--- src/rtl/ram_arbiter_pkg.sv ---
// Shared types for the two-master block-RAM port arbiter.
package ram_arbiter_pkg;

  typedef enum logic [1:0] {IDLE, READ, WRITE, ACK} t_arb_state;

  typedef logic t_req_id;

  localparam int MAX_WAIT = 7;
  localparam int CNT_BITS = $clog2(MAX_WAIT + 1);

  typedef logic [CNT_BITS-1:0] t_wait_cnt;

endpackage

--- src/rtl/arb_pick.sv ---
// Combinational winner selection between the two requesters.
module arb_pick
  import ram_arbiter_pkg::*;
#(
  parameter bit FIXED_PRIO = 1'b0
) (
  input  logic    valid_0,
  input  logic    valid_1,
  input  t_req_id last_grant,
  output t_req_id grant_id,
  output logic    any_valid
);

  always_comb begin
    any_valid = valid_0 | valid_1;
    grant_id  = 1'b0;
    if (valid_0 && valid_1) begin
      // Round-robin hands a tie to whoever did not win last time.
      grant_id = FIXED_PRIO ? 1'b0 : ~last_grant;
    end else if (valid_1) begin
      grant_id = 1'b1;
    end
  end

endmodule

--- src/rtl/ram_arbiter.sv ---
// Shares one synchronous block-RAM port between two valid/ready masters,
// inserting read wait states and stretched write strobes.
module ram_arbiter
  import ram_arbiter_pkg::*;
#(
  parameter int ADDR_BITS    = 16,
  parameter int WORD_BITS    = 16,
  parameter int READ_CYCLES  = 1,
  parameter int WRITE_CYCLES = 2,
  parameter bit FIXED_PRIO   = 1'b0
) (
  input  logic                 in_clk,
  input  logic                 in_rst,
  input  logic                 in_valid_0,
  input  logic                 in_write_0,
  input  logic [ADDR_BITS-1:0] in_addr_0,
  input  logic [WORD_BITS-1:0] in_data_0,
  output logic                 out_ready_0,
  output logic [WORD_BITS-1:0] out_data_0,
  input  logic                 in_valid_1,
  input  logic                 in_write_1,
  input  logic [ADDR_BITS-1:0] in_addr_1,
  input  logic [WORD_BITS-1:0] in_data_1,
  output logic                 out_ready_1,
  output logic [WORD_BITS-1:0] out_data_1,
  output logic [ADDR_BITS-1:0] out_ram_addr,
  output logic [WORD_BITS-1:0] out_ram_data,
  output logic                 out_ram_write,
  input  logic [WORD_BITS-1:0] in_ram_data,
  output logic [1:0]           out_grant,
  output logic                 out_busy
);

  localparam t_wait_cnt RD_LAST = t_wait_cnt'(READ_CYCLES);
  localparam t_wait_cnt WR_LAST = t_wait_cnt'(WRITE_CYCLES);

  t_arb_state           state_q, state_d;
  t_wait_cnt            cnt_q, cnt_d;
  t_req_id              id_q, id_d;
  t_req_id              last_q, last_d;
  logic [ADDR_BITS-1:0] addr_q, addr_d;
  logic [WORD_BITS-1:0] data_q, data_d;
  logic [WORD_BITS-1:0] rdata_0_q, rdata_0_d;
  logic [WORD_BITS-1:0] rdata_1_q, rdata_1_d;
  logic                 ready_0_q, ready_0_d;
  logic                 ready_1_q, ready_1_d;
  logic                 write_q, write_d;
  logic [1:0]           grant_q, grant_d;
  logic                 busy_q, busy_d;

  t_req_id pick_id;
  logic    any_valid;

  arb_pick #(.FIXED_PRIO(FIXED_PRIO)) u_pick (
    .valid_0    (in_valid_0),
    .valid_1    (in_valid_1),
    .last_grant (last_q),
    .grant_id   (pick_id),
    .any_valid  (any_valid)
  );

  always_comb begin
    state_d   = state_q;
    cnt_d     = cnt_q;
    id_d      = id_q;
    last_d    = last_q;
    addr_d    = addr_q;
    data_d    = data_q;
    rdata_0_d = rdata_0_q;
    rdata_1_d = rdata_1_q;
    unique case (state_q)
      IDLE: begin
        if (any_valid) begin
          id_d    = pick_id;
          last_d  = pick_id;
          addr_d  = pick_id ? in_addr_1 : in_addr_0;
          data_d  = pick_id ? in_data_1 : in_data_0;
          cnt_d   = '0;
          state_d = (pick_id ? in_write_1 : in_write_0) ? WRITE : READ;
        end
      end
      READ: begin
        cnt_d = cnt_q + 1'b1;
        if (cnt_q == RD_LAST) begin
          if (id_q) rdata_1_d = in_ram_data;
          else      rdata_0_d = in_ram_data;
          state_d = ACK;
        end
      end
      WRITE: begin
        cnt_d = cnt_q + 1'b1;
        if (cnt_q == WR_LAST) state_d = ACK;
      end
      ACK: state_d = IDLE;
      default: state_d = IDLE;
    endcase

    // Outputs are decoded from the next state so they line up with it once registered.
    ready_0_d = (state_d == ACK) && !id_d;
    ready_1_d = (state_d == ACK) &&  id_d;
    write_d   = (state_d == WRITE);
    busy_d    = (state_d != IDLE);
    grant_d   = busy_d ? (id_d ? 2'b10 : 2'b01) : 2'b00;
  end

  always_ff @(posedge in_clk or negedge in_rst) begin
    if (!in_rst) begin
      state_q   <= IDLE;
      cnt_q     <= '0;
      id_q      <= 1'b0;
      last_q    <= 1'b1;
      addr_q    <= '0;
      data_q    <= '0;
      rdata_0_q <= '0;
      rdata_1_q <= '0;
      ready_0_q <= 1'b0;
      ready_1_q <= 1'b0;
      write_q   <= 1'b0;
      grant_q   <= 2'b00;
      busy_q    <= 1'b0;
    end else begin
      state_q   <= state_d;
      cnt_q     <= cnt_d;
      id_q      <= id_d;
      last_q    <= last_d;
      addr_q    <= addr_d;
      data_q    <= data_d;
      rdata_0_q <= rdata_0_d;
      rdata_1_q <= rdata_1_d;
      ready_0_q <= ready_0_d;
      ready_1_q <= ready_1_d;
      write_q   <= write_d;
      grant_q   <= grant_d;
      busy_q    <= busy_d;
    end
  end

  assign out_ready_0   = ready_0_q;
  assign out_ready_1   = ready_1_q;
  assign out_data_0    = rdata_0_q;
  assign out_data_1    = rdata_1_q;
  assign out_ram_addr  = addr_q;
  assign out_ram_data  = data_q;
  assign out_ram_write = write_q;
  assign out_grant     = grant_q;
  assign out_busy      = busy_q;

endmodule

--- config.mk ---
export PLATFORM = ihp-sg13g2
export DESIGN_NAME = ram_arbiter
export DESIGN_NICKNAME = d
export VERILOG_FILES = /design/src/rtl/ram_arbiter_pkg.sv /design/src/rtl/arb_pick.sv /design/src/rtl/ram_arbiter.sv
export SDC_FILE = /design/constraint.sdc
export NUM_CORES = 1
export LEC_CHECK = 0
export BUFFER_PORTS_ARGS = -buffer_cell sg13g2_buf_2
export CAP_MARGIN = 10
export CORE_UTILIZATION = 36
export CTS_CLUSTER_SIZE = 6
export DETAILED_ROUTE_END_ITERATION = 10
export MAX_ROUTING_LAYER = Metal4
export SETUP_SLACK_MARGIN = 0.05
export SKIP_LAST_GASP = 1
export SYNTH_ARGS = -nofsm -noshare
export SYNTH_HDL_FRONTEND = slang
export SYNTH_SLANG_ARGS = --single-unit
--- constraint.sdc ---
create_clock -name in_clk -period 1.6 [get_ports in_clk]
set_input_delay 0.32 -clock in_clk [delete_from_list [all_inputs] [get_ports in_clk]]
set_output_delay 0.32 -clock in_clk [all_outputs]
set_load 0.01 [all_outputs]
# Word level (Yosys, flattened, before mapping)
# Index checks and enable logic that the tools add are counted.
dict set report word_totals {
  reg_bits 77
  latchBits 0
  ram_bits 0
  romBits 0
  input_bits 86
  word_cells 53
  mem_count 0
}
dict set report op_classes {
  n_addsub 1
  multipliers 0
  div 0
  n_lt_le_gt_ge 0
  eq_ne 8
  n_shift 0
  muxes 16
  n_bitwise 3
  n_reduce_logical 12
}
# cell count
set ops {}
lappend ops {{16-bit 2-to-1 mux} 2}
lappend ops {{2-bit 2-to-1 mux} 6}
lappend ops {{2-bit == test, second input constant} 4}
lappend ops {{2-bit case mux with 4 select lines} 1}
lappend ops {{3-bit case mux with 2 select lines} 1}
lappend ops {{3-bit AND reduction} 2}
lappend ops {{1-bit 2-to-1 mux} 5}
lappend ops {{2-bit AND reduction} 2}
lappend ops {{2-bit nonzero test} 2}
lappend ops {{3-bit by 1-bit adder with 3-bit output, second input constant} 1}
lappend ops {{3-bit by 1-bit == test with 1-bit output, second input constant} 1}
lappend ops {{3-bit by 2-bit == test with 1-bit output, second input constant} 1}
lappend ops {{1-bit logical AND} 3}
lappend ops {{3-bit 2-to-1 mux} 1}
lappend ops {{2-bit by 1-bit == test with 1-bit output, second input constant} 1}
lappend ops {{2-bit zero test} 1}
lappend ops {{2-bit != test, second input constant} 1}
lappend ops {{1-bit inverter} 2}
lappend ops {{2-bit OR reduction} 1}
lappend ops {{1-bit zero test} 1}
lappend ops {{1-bit OR} 1}

# Depth between registers and ports, before layout
# Gate-level depths: netlist of the first run.
dict set report logic_depth {
  word_depth 8
  depth_mapped 7
}

# Hierarchy
# Synthesis of the first run repeated with hierarchy kept, for this count alone.
dict set report unflattened {
  cells_unflattened 240
  hier_area_um2 6261.4
}
# mod instances cells_per_inst area_each_um2 seq_area_each_um2
set by_module_without_submodules {}
lappend by_module_without_submodules {ram_arbiter 1 237 6237.8 3772.1}
lappend by_module_without_submodules {arb_pick 1 3 23.6 0.0}

# Worst setup path before layout of the first run
# OpenSTA, ideal clock, no wires.
dict set report synth_timing {
  path_type {input port to flip-flop}
  from {input in_valid_0}
  to {register addr_q[0] (netlist: out_ram_addr[0])}
  setup_ps 122
  arrival_ps 1102
  required_time_ps 1478
  slack_ps 377
  path_stages 6
  n_path_buf 2
  cell_sequence {nand2b_1 > and2_1 > buf_1 > buf_1 > mux2_1 > mux2_1}
}
dict set report synth_via {
  elab_chain_len 3
  elab_cells_between_ends 5
  cone_classes {mux (2); bitwise (1); reduce/logical (2)}
}
# element line
set synth_rtl {}
lappend synth_rtl {{start, declared} ram_arbiter.sv:14} ;# input logic in_valid_0,
lappend synth_rtl {{1-bit logical AND} arb_pick.sv:17} ;# if (valid_0 && valid_1) begin
lappend synth_rtl {{1-bit 2-to-1 mux} arb_pick.sv:17}
lappend synth_rtl {{16-bit 2-to-1 mux} ram_arbiter.sv:76} ;# addr_d = pick_id ? in_addr_1 : in_addr_0;
lappend synth_rtl {{end signal, assigned} ram_arbiter.sv:126} ;# addr_q <= addr_d;
lappend synth_rtl {{end, declared} ram_arbiter.sv:41} ;# logic [ADDR_BITS-1:0] addr_q, addr_d;
# Parallel ways exist; a longest one is shown, timed or not.
# A chain may end at the register's enable or synchronous reset.

# Final worst setup path of the first run
dict set report layout_timing {
  from {register last_q}
  to {register addr_q[13] (netlist: out_ram_addr[13])}
}
dict set report layout_via {
  elab_chain_len 3
}
# element line
set layout_rtl {}
lappend layout_rtl {{start, declared} ram_arbiter.sv:40} ;# t_req_id last_q, last_d;
lappend layout_rtl {{start signal, assigned} ram_arbiter.sv:125} ;# last_q <= last_d;
lappend layout_rtl {{1-bit inverter} arb_pick.sv:19} ;# grant_id = FIXED_PRIO ? 1'b0 : ~last_grant;
lappend layout_rtl {{1-bit 2-to-1 mux} arb_pick.sv:17}
lappend layout_rtl {{16-bit 2-to-1 mux} ram_arbiter.sv:76}
# No other way between the ends.

==> results_dict.tcl, run 1 <==
set metrics [dict create \
    status "finished with violations" \
    violations "max-fanout violations" \
    power_frac_seq_pct 54.8 \
    dieArea_um2 27600 \
    grtUsageTotal_pct 8.81 \
    grt_pass1_vias 2830 \
    utilization_pct 48.6 \
    ios 156 \
    coreArea_um2 16800 \
    fin_area_um2 8150 \
    netlist.area_leader.share_pct 61.0 \
    clk_pin_slew_worst_paths_ns 0.03 \
    cp_slowest_cell "mux2_1" \
    setup_ws_ns 0.300 \
    clkLatencyLatePin_ns 0.33 \
    grt_max_degree 17 \
    final_common_cell "buf_2" \
    hold-worst-slack_ns 0.171 \
    route.detailed.drc 0 \
    critical_path_class "reg -> reg" \
    post-route-period-util_pct 81.2 \
    yosysSeqAreaShare_pct 61.0 \
    wl_per_cell_um 29.1 \
    slew_headroom_pct 89.6 \
    postCtsResizedCells 0 \
    synth_nets 328 \
    cpPeakStageDelay_ns 0.22 \
    die_y_um 166 \
    final_cell_mix "buf_2 (160), mux2_1 (91), dfrbpq_1 (77)" \
    fin_skew_ns 0.00899 \
    final-seq-area_um2 3770 \
    netlist_top_cells_area "dfrbpq_1 (61%), mux2_1 (27%), mux2_2 (1.9%)" \
    multiInputGateArea_um2 2260 \
    dp_slack_ns 0.0885 \
    area_growth_pct 31.8 \
    synth_top_area_cell "dfrbpq_1" \
    avgSynthCellArea_um2 25.6 \
    gp_congestion 0.709 \
    antenna_found_initial 0 \
    h-tree-depth 4 \
    endpoint_kind "flip-flop" \
    n_fill_cell 942 \
    worstRegToRegCells 6 \
    ir_worst_vdd_v 0.00976 \
    drv_fanout 1 \
    worstPathMaxFanout 8 \
    ys_ff_latch 77 \
    cts_sinks 77 \
    cp-start-kind "flip-flop" \
    postCtsSetupRepairBufs 0 \
    syn_area_um2 6190 \
    clockPowerShare_pct 16.4 \
    fmax_mhz 769 \
    tap_cells 0 \
    initial_utilization_pct 36.9 \
    hp-class "in -> async" \
    netlist_instances 242 \
    tns_ns 0 \
    cts-root-buf "buf_4" \
    p_per_area_nw_per_um2 933 \
    wl_um 12700 \
    drv_slew 0 \
    p_leak_nw 600 \
    cts_buffers 17 \
    fp.dieW_um 166 \
    critPathMostFrequentCell "mux2_1" \
    nNetsFinal 522 \
    via_per_inst 5.53 \
    hold_violations 0 \
    arrival_ns 1.51 \
    place.port_buffers 155 \
    cts_tree "done" \
    rsz0062_at_grt "false" \
    vias 2416 \
    pwr-share-comb_pct 28.9 \
    cts_buffer_depth 2 \
    first_pass_iters 4 \
    yosysWarnings 1 \
    postCtsHoldBufs 0 \
    yosysUniqueCellTypes 24 \
    power.internal_mw 5.89 \
    setup_violations 0 \
    grt_pass1_wl_um 19400 \
    p_switching_mw 1.71 \
    swShare_pct 22.5 \
    rows 34 \
    n_antenna_cell 0 \
    dpl.hpwl_um 10500 \
    drtAntennaViolNets 0 \
    cp_cell_sequence "nand2b_1 -> and2_1 -> buf_4 -> buf_1 -> mux2_1 -> mux2_1" \
    worst_slew_pin_slew_ns 0.262 \
    grt_overflow 0 \
    min_period_ns 1.30 \
    required_ns 1.81 \
    max-cap-violations 0 \
    drt_iter0_drc 49 \
    drive_gt1_share_pct 43.5 \
    placed_area_um2 7750 \
]
==> power groups by stage <==
stage / registers (mW) / clock network, mW / logic (mW)
2_1_floorplan: 4.29 / 0 / 1.13
5_1_grt: 4.24 / 1.36 / 2.39
3_3_place_gp: 4.19 / 0 / 2.20
4_1_cts: 4.18 / 1.28 / 2.23
6_report: 4.16 / 1.24 / 2.20
3_5_place_dp: 4.20 / 0 / 2.22
==> synthesized netlist by cell type <==
library cell and n:
mux2_1 91, dfrbpq_1 77, o21ai_1 8, buf_1 7, nor2_1 7, mux2_2 6, nand2_1 6, and2_1 5
inv_1 5, a221oi_1 4, nor2b_1 4, a21oi_1 3, nand2b_1 3, nand3_1 3, a21o_1 2, buf_2 2
buf_8 2, a22oi_1 1, buf_4 1, nand2_2 1, nor2_2 1, nor3_1 1, nor4_2 1, or2_2 1
==> layer usage <==
layer	routed length [um]	track usage, %	share of wire, %	vias up
Metal1	-	-	-	1318
Metal2	6180	14.0	49	1088
Metal3	6510	11.5	51	10
Metal4	45	0	0.35	0
Metal5	0	-	0	-
==> per-stage QoR <==
step	cells	power, mW
finish	437	7.60
CTS	437	7.68
global placement	415	6.39
detailed placement	417	6.42
global route	437	7.99
floorplan	242	5.42
==> sequential cells by signal, summed over array words and instances, names as in the netlist <==
name	flops
cnt_q	3
out_ready_0	1
last_q	1
out_busy	1
out_ram_write	1
out_data_0	16
out_ready_1	1
id_q	1
out_grant	2
out_ram_addr	16
out_ram_data	16
out_data_1	16
state_q	2
==> worst paths after layout <==
kind / startpoint / end / slack (ns)
min reg2reg: last_q$_DFFE_PN1P_ / last_q$_DFFE_PN1P_ / 0.30
max in group asynchronous: in_rst / out_data_1[9]$_DFFE_PN0P_ / 0.89
min: in_rst / out_ram_data[3]$_DFFE_PN0P_ / 0.17
max: last_q$_DFFE_PN1P_ / out_ram_addr[13]$_DFFE_PN0P_ / 0.30
max reg2reg: last_q$_DFFE_PN1P_ / out_ram_addr[13]$_DFFE_PN0P_ / 0.30
min in group in_clk: in_ram_data[11] / out_data_0[11]$_DFFE_PN0P_ / 0.18
==> worst max-delay path, delay by kind of cell, from the launching register on <==
kind	cells	cell delay, ns
buffers and inverters	2	0.35
DFF	1	0.19
muxes	2	0.33
and+or+nand+nor	2	0.31
==> cells by family after synthesis <==
family	synth area share, %
buffers and inverters	2.55
AOI/OAI and AO/OA	3.14
DFF	61.0
muxes	28.6
and+or+nand+nor	4.75
==> cell type report <==
type / instances / area share [%]
sequential: 77 / 46.3
multi-input combinational: 148 / 27.7
timing repair buffer: 187 / 20.7
clock buffer: 17 / 4.81
inverter: 5 / 0.334
clock inverter: 3 / 0.200
Power figures use the tool's default switching activity.
==> inputs of run 2 (changes only) <==
Settings changed: ABC_AREA set to 1, PLACE_DENSITY set to 0.65.
Clock period 1.6 ns to 1.1 ns, I/O delays scaled along.
==> run 2 against run 1 <==
Against the previous run: power grew 53%; critical path depth rose by 1; via count rose by 30%; critical endpoint is now out_data_0[7]$_DFFE_PN0P_; flip-flop and latch count did not move; global-route usage up 1.3 points; the flow still finishes with violations (max-fanout violations); sequential share of layout area shrank 1.9 points; setup slack got worse by 0.21 ns.
==> results_dict.tcl, run 2 <==
set metrics [dict create \
    rsz0062_at_grt "true" \
    use_metal4_pct 0 \
    initial_utilization_pct 36.7 \
    worstPathMaxFanout 7 \
    tns_ns 0 \
    clk_pin_slew_worst_paths_ns 0.03 \
    gp_congestion 0.746 \
    grt_pass1_wl_um 22200 \
    drt_iter0_drc 132 \
    rows 34 \
    p_leak_nw 575 \
    use_metal2_pct 15.2 \
    netlist.area_leader.share_pct 61.4 \
    cts_sinks 77 \
    grt_overflow 0 \
    status "finished with violations" \
    n_fill_cell 961 \
    ios 156 \
    tap_cells 0 \
    place.port_buffers 155 \
    grt_use_metal3_pct 14.1 \
    ir_worst_vdd_v 0.0301 \
    worst_slew_pin_slew_ns 0.232 \
    slew_headroom_pct 90.7 \
    drv_fanout 1 \
    n_antenna_cell 0 \
    fp.dieW_um 166 \
    cts-root-buf "buf_4" \
    hold_depth 3 \
    worstRegToRegCells 7 \
    avgSynthCellArea_um2 16.7 \
    synth_most_common_cell "nand2_1" \
    vias 3139 \
    area_growth_pct 38.6 \
    grtUsageTotal_pct 10.1 \
    endpoint_kind "flip-flop" \
    wl_um 14700 \
    yosysWarnings 1 \
    yosysUniqueCellTypes 19 \
    dr_wl_metal4_um 95 \
    required_ns 1.29 \
    setup_violations 0 \
    netlist_instances 368 \
    timing.rr.start "state_q[1]$_DFF_PN0_" \
    first_pass_iters 4 \
    via_per_inst 5.38 \
    netlist_top_cells_area "dfrbpq_1 (61%), nand2_1 (9.7%), a22oi_1 (5.7%)" \
    antenna_found_initial 0 \
    drtAntennaViolNets 0 \
    nNetsFinal 669 \
    yosysSeqAreaShare_pct 61.4 \
    max-cap-violations 0 \
    hp-class "in -> reg" \
    wl_metal3_um 8000 \
    fin_skew_ns 0.00733 \
    drv_slew 0 \
    clkLatencyLatePin_ns 0.33 \
    grt_max_degree 17 \
    total_power_mw 11.6 \
    p_per_area_nw_per_um2 1360 \
    worstHoldStart "in_addr_1[12]" \
    post-route-period-util_pct 92.2 \
    final_common_cell "buf_2" \
    route.detailed.drc 0 \
    ys_top_cells_by_count "nand2_1 (82), dfrbpq_1 (77), inv_1 (55)" \
    hold_violations 0 \
    grt_pass1_vias 3535 \
    cts_tree "done" \
    synth_top_area_cell "dfrbpq_1" \
    critical_path_class "reg -> reg" \
    cts_buffer_depth 2 \
    ys.flop_type "dfrbpq_1" \
    min_period_ns 1.01 \
    grt_busiest_layer "Metal2" \
    startpoint "state_q[1]$_DFF_PN0_" \
    ys_ff_latch 77 \
    coreArea_um2 16700 \
    metal2_length_um 6590 \
    violations "max-fanout violations" \
    drive_gt1_share_pct 37.0 \
    h-tree-depth 4 \
    dpl.hpwl_um 11900 \
    wl_per_cell_um 25.1 \
    arrival_ns 1.21 \
    synth_nets 454 \
    cts_buffers 17 \
    cp-start-kind "flip-flop" \
    syn_area_um2 6140 \
    die_y_um 166 \
    final_cell_mix "buf_2 (162), nand2_1 (80), dfrbpq_1 (76)" \
    dieArea_um2 27400 \
    fmax_mhz 986 \
]
==> run 2: cell type report <==
cell class,count,area (um^2),area share (%)
clock buffers,17,392,4.60
multi-input cells,213,1850,21.7
inverters,57,319,3.75
clock inverters,3,16.3,0.192
flip-flops and latches,77,3770,44.3
repair buffers,217,2160,25.4
==> run 2: cells by family after synthesis <==
family	Yosys count	synth area share (%)
compound gates	99	15.6
xor+xnor	1	0.236
flops	77	61.4
simple gates	113	14.1
buf+inv	78	8.69
==> run 2: path summary, 6_finish.rpt <==
path | to | slack, ns
min in group asynchronous | out_data_0[8]$_DFFE_PN0P_ | 0.15
hold / removal | out_ram_addr[12]$_DFFE_PN0P_ | 0.06
max in group asynchronous | out_data_0[13]$_DFFE_PN0P_ | 0.57
setup / recovery | out_data_0[7]$_DFFE_PN0P_ | 0.09
setup reg to reg | out_data_0[7]$_DFFE_PN0P_ | 0.09
hold reg to reg | out_data_0[4]$_DFFE_PN0P_ | 0.29
==> run 2: metrics by stage <==
step	hold slack, ns	utilization, %	area (um^2)	setup WS [ns]	std cells
6_report	0.0604	50.9	8510	0.0857	584
5_1_grt	0.0227	50.9	8510	0.0126	584
4_1_cts	0.0503	50.0	8360	0.0571	578
3_5_place_dp	0.281	47.6	7950	0.0183	558
3_3_place_gp	0.277	47.6	7950	0.0636	558
2_1_floorplan	0.275	-	6140	0.224	368
==> run 2: routing by layer <==
layer | vias up | share of wire (%)
Metal5 | - | 0
Metal4 | 0 | 0.65
Metal3 | 28 | 54
Metal2 | 1434 | 45
Metal1 | 1677 | -
==> run 2: critical path, cell delays in order (launching register included) <==
cell and delay (ns):
dfrbpq_1 0.18, inv_2 0.05, nand2_2 0.07, nor2_2 0.07, nand2_1 0.07, or2_2 0.23
buf_8 0.11, o21ai_1 0.09
==> run 2: report_power, final <==
part,internal [mW],switching (mW)
registers,5.67,0.462
logic,1.76,1.89
clock network,1.10,0.714
==> run 2: what timing repair did <==
item,4_1_cts,5_1_grt
setup endpoints to repair,10,67
hold buffers,0,0
gates resized for setup,1,23
pin swaps,0,6
setup buffers,0,6
hold endpoints to repair,0,0
==> inputs of run 3 (changes only) <==
Settings changed: CORE_ASPECT_RATIO set to 0.7.
==> run 3 against run 2 <==
Against the previous run: the flow still finishes with violations (max-fanout violations); critical path type unchanged; final area increased by 2.6%; non-clock buffer count rose by 2; utilization is 2.1 points higher; combinational power down 5.8%; cell count is 0.34% higher; critical path depth is 2 higher; largest cell class unchanged; largest power group unchanged; clock skew about the same; global-route usage shrank 0.072 points.
==> results_dict.tcl, run 3 (synthesis gave the netlist of run 2 again) <==
set metrics [dict create \
    cp-start-kind "flip-flop" \
    final_common_cell "buf_2" \
    postCtsHoldBufs 0 \
    status "finished with violations" \
    final_cell_mix "buf_2 (167), nand2_1 (80), dfrbpq_1 (76)" \
    n_antenna_cell 0 \
    hp-class "in -> reg" \
    rsz0062_at_grt "true" \
    p_per_area_nw_per_um2 1460 \
    power_frac_seq_pct 48.4 \
    cpPeakStageDelay_ns 0.20 \
    vias 3132 \
    pwr-share-comb_pct 27.1 \
    tap_cells 0 \
    hold_violations 0 \
    dp.cells 562 \
    max-cap-violations 0 \
    arrival_ns 1.18 \
    r2r-end "out_grant[0]$_DFF_PN0_" \
    swShare_pct 25.7 \
    critical_path_class "reg -> reg" \
    timing.rr.start "state_q[0]$_DFF_PN0_" \
    dpl.hpwl_um 12500 \
    violations "max-fanout violations" \
    nNetsFinal 671 \
    required_ns 1.27 \
    fmax_mhz 993 \
    worst_slew_pin_slew_ns 0.215 \
    via_per_inst 5.34 \
    n_fill_cell 944 \
    grt_pass1_vias 3548 \
    clkLatencyLatePin_ns 0.29 \
    fp.dieW_um 191 \
    fin_cells 586 \
    die_y_um 144 \
    worstHoldStart "in_addr_1[8]" \
    route.detailed.drc 0 \
    cp_cell_sequence "inv_1 -> nand2_2 -> nor2_2 -> buf_1 -> nand3_1 -> nand2_2 -> nor2_2 -> buf_1 -> nor2_1" \
    drive_gt1_share_pct 36.7 \
    setup_violations 0 \
    cts_sinks 77 \
    setup_ws_ns 0.0929 \
    min_period_ns 1.01 \
    grt_max_degree 17 \
    dieArea_um2 27600 \
    grtUsageTotal_pct 10.1 \
    h-tree-depth 4 \
    drtAntennaViolNets 0 \
    gp_congestion 0.739 \
    wl_per_cell_um 26.1 \
    p_leak_nw 546 \
    cts_tree "done" \
    worstPathMaxFanout 5 \
    first_pass_iters 4 \
    coreArea_um2 16500 \
    power.internal_mw 9.44 \
    cts_buffers 17 \
    cts_buffer_depth 2 \
    antenna_found_initial 0 \
    grt_pass1_wl_um 22700 \
    area_growth_pct 42.2 \
    slew_headroom_pct 91.4 \
    hold_depth 3 \
    dp_slack_ns 0.00996 \
    drv_fanout 1 \
    wl_um 15300 \
    clockPowerShare_pct 24.5 \
    rows 28 \
    p_switching_mw 3.27 \
    r2r_slack_ns 0.09 \
    place.port_buffers 155 \
    ir_worst_vdd_v 0.0203 \
    clk_pin_slew_worst_paths_ns 0.03 \
    hold_end "out_ram_addr[8]$_DFFE_PN0P_" \
    initial_utilization_pct 37.3 \
    post-route-period-util_pct 91.6 \
    grt_overflow 0 \
    drv_slew 0 \
    worstRegToRegCells 9 \
    endpoint_kind "flip-flop" \
    tns_ns 0 \
    fin_skew_ns 0.00729 \
    cts-root-buf "buf_8" \
    cp_slowest_cell "dfrbpq_1" \
    drt_iter0_drc 95 \
    ios 156 \
]
-- run 3: cell count changes in the layout (fill, tap and decap cells not counted) --
cell / delta
buf_16: +16
buf_1: +3
buf_4: +6
buf_8: -28
buf_2: +5
-- run 3: worst max-delay path by stage --
stage,from,to,slack [ns],cells after the start
detailed placement,in_valid_0,out_ram_data[10]$_DFFE_PN0P_,0.01,7
global route,state_q[0]$_DFF_PN0_,out_grant[0]$_DFF_PN0_,0.02,9
floorplan,cnt_q[0]$_DFFE_PN0P_,out_data_0[0]$_DFFE_PN0P_,0.22,6
global placement,in_valid_0,out_ram_addr[13]$_DFFE_PN0P_,0.07,7
finish,state_q[0]$_DFF_PN0_,out_grant[0]$_DFF_PN0_,0.09,9
CTS,cnt_q[0]$_DFFE_PN0P_,out_data_1[12]$_DFFE_PN0P_,0.05,6
-- run 3: worst max-delay path: cells and delay by family, from the launching register on --
kind                   cells  cell delay, ns
buffers and inverters      3            0.23
DFF                        1            0.20
and+or+nand+nor            6            0.45
-- run 3: area by class of cell --
| class | count | area, um^2 | area share (%) |
|---|---|---|---|
| clock buffers | 17 | 749 | 8.58 |
| clock inverters | 3 | 16.3 | 0.187 |
| inverters | 57 | 319 | 3.66 |
| multi-input cells | 213 | 1850 | 21.2 |
| flip-flops and latches | 77 | 3770 | 43.2 |
| repair buffers | 219 | 2020 | 23.2 |
-- run 3: per-stage QoR --
| stage | area [um^2] | util [%] | total power [mW] | hold WS (ns) |
|---|---|---|---|---|
| after CTS | 8640 | 52.5 | 12.7 | 0.0953 |
| after global routing | 8730 | 53.0 | 13.4 | 0.0908 |
| after detailed placement | 7880 | 47.9 | 9.55 | 0.282 |
| after global placement | 7880 | 47.9 | 9.45 | 0.277 |
| final | 8730 | 53.0 | 12.7 | 0.108 |
| after floorplan | 6140 | - | 7.74 | 0.275 |
-- run 3: power by group through the flow --
stage               registers (mW)  logic, mW  clock network (mW)
finish                        6.16       3.44                3.11
global route                  6.27       3.80                3.28
CTS                           6.16       3.38                3.17
detailed placement            6.17       3.38                   0
global placement              6.17       3.28                   0
floorplan                     6.31       1.43                   0
-- run 3: metal layers --
metal | global-route usage [%] | up-vias | wire length, um
Metal2 | 14.4 | 1428 | 6880
Metal1 | - | 1681 | -
Metal4 | 0 | 0 | 77
Metal3 | 14.6 | 23 | 8360
Metal5 | - | - | 0
-- run 3: repair_timing --
item                       in CTS  in global routing
setup buffers                   0                  4
gates resized for setup         0                 18
setup endpoints to repair       0                 60
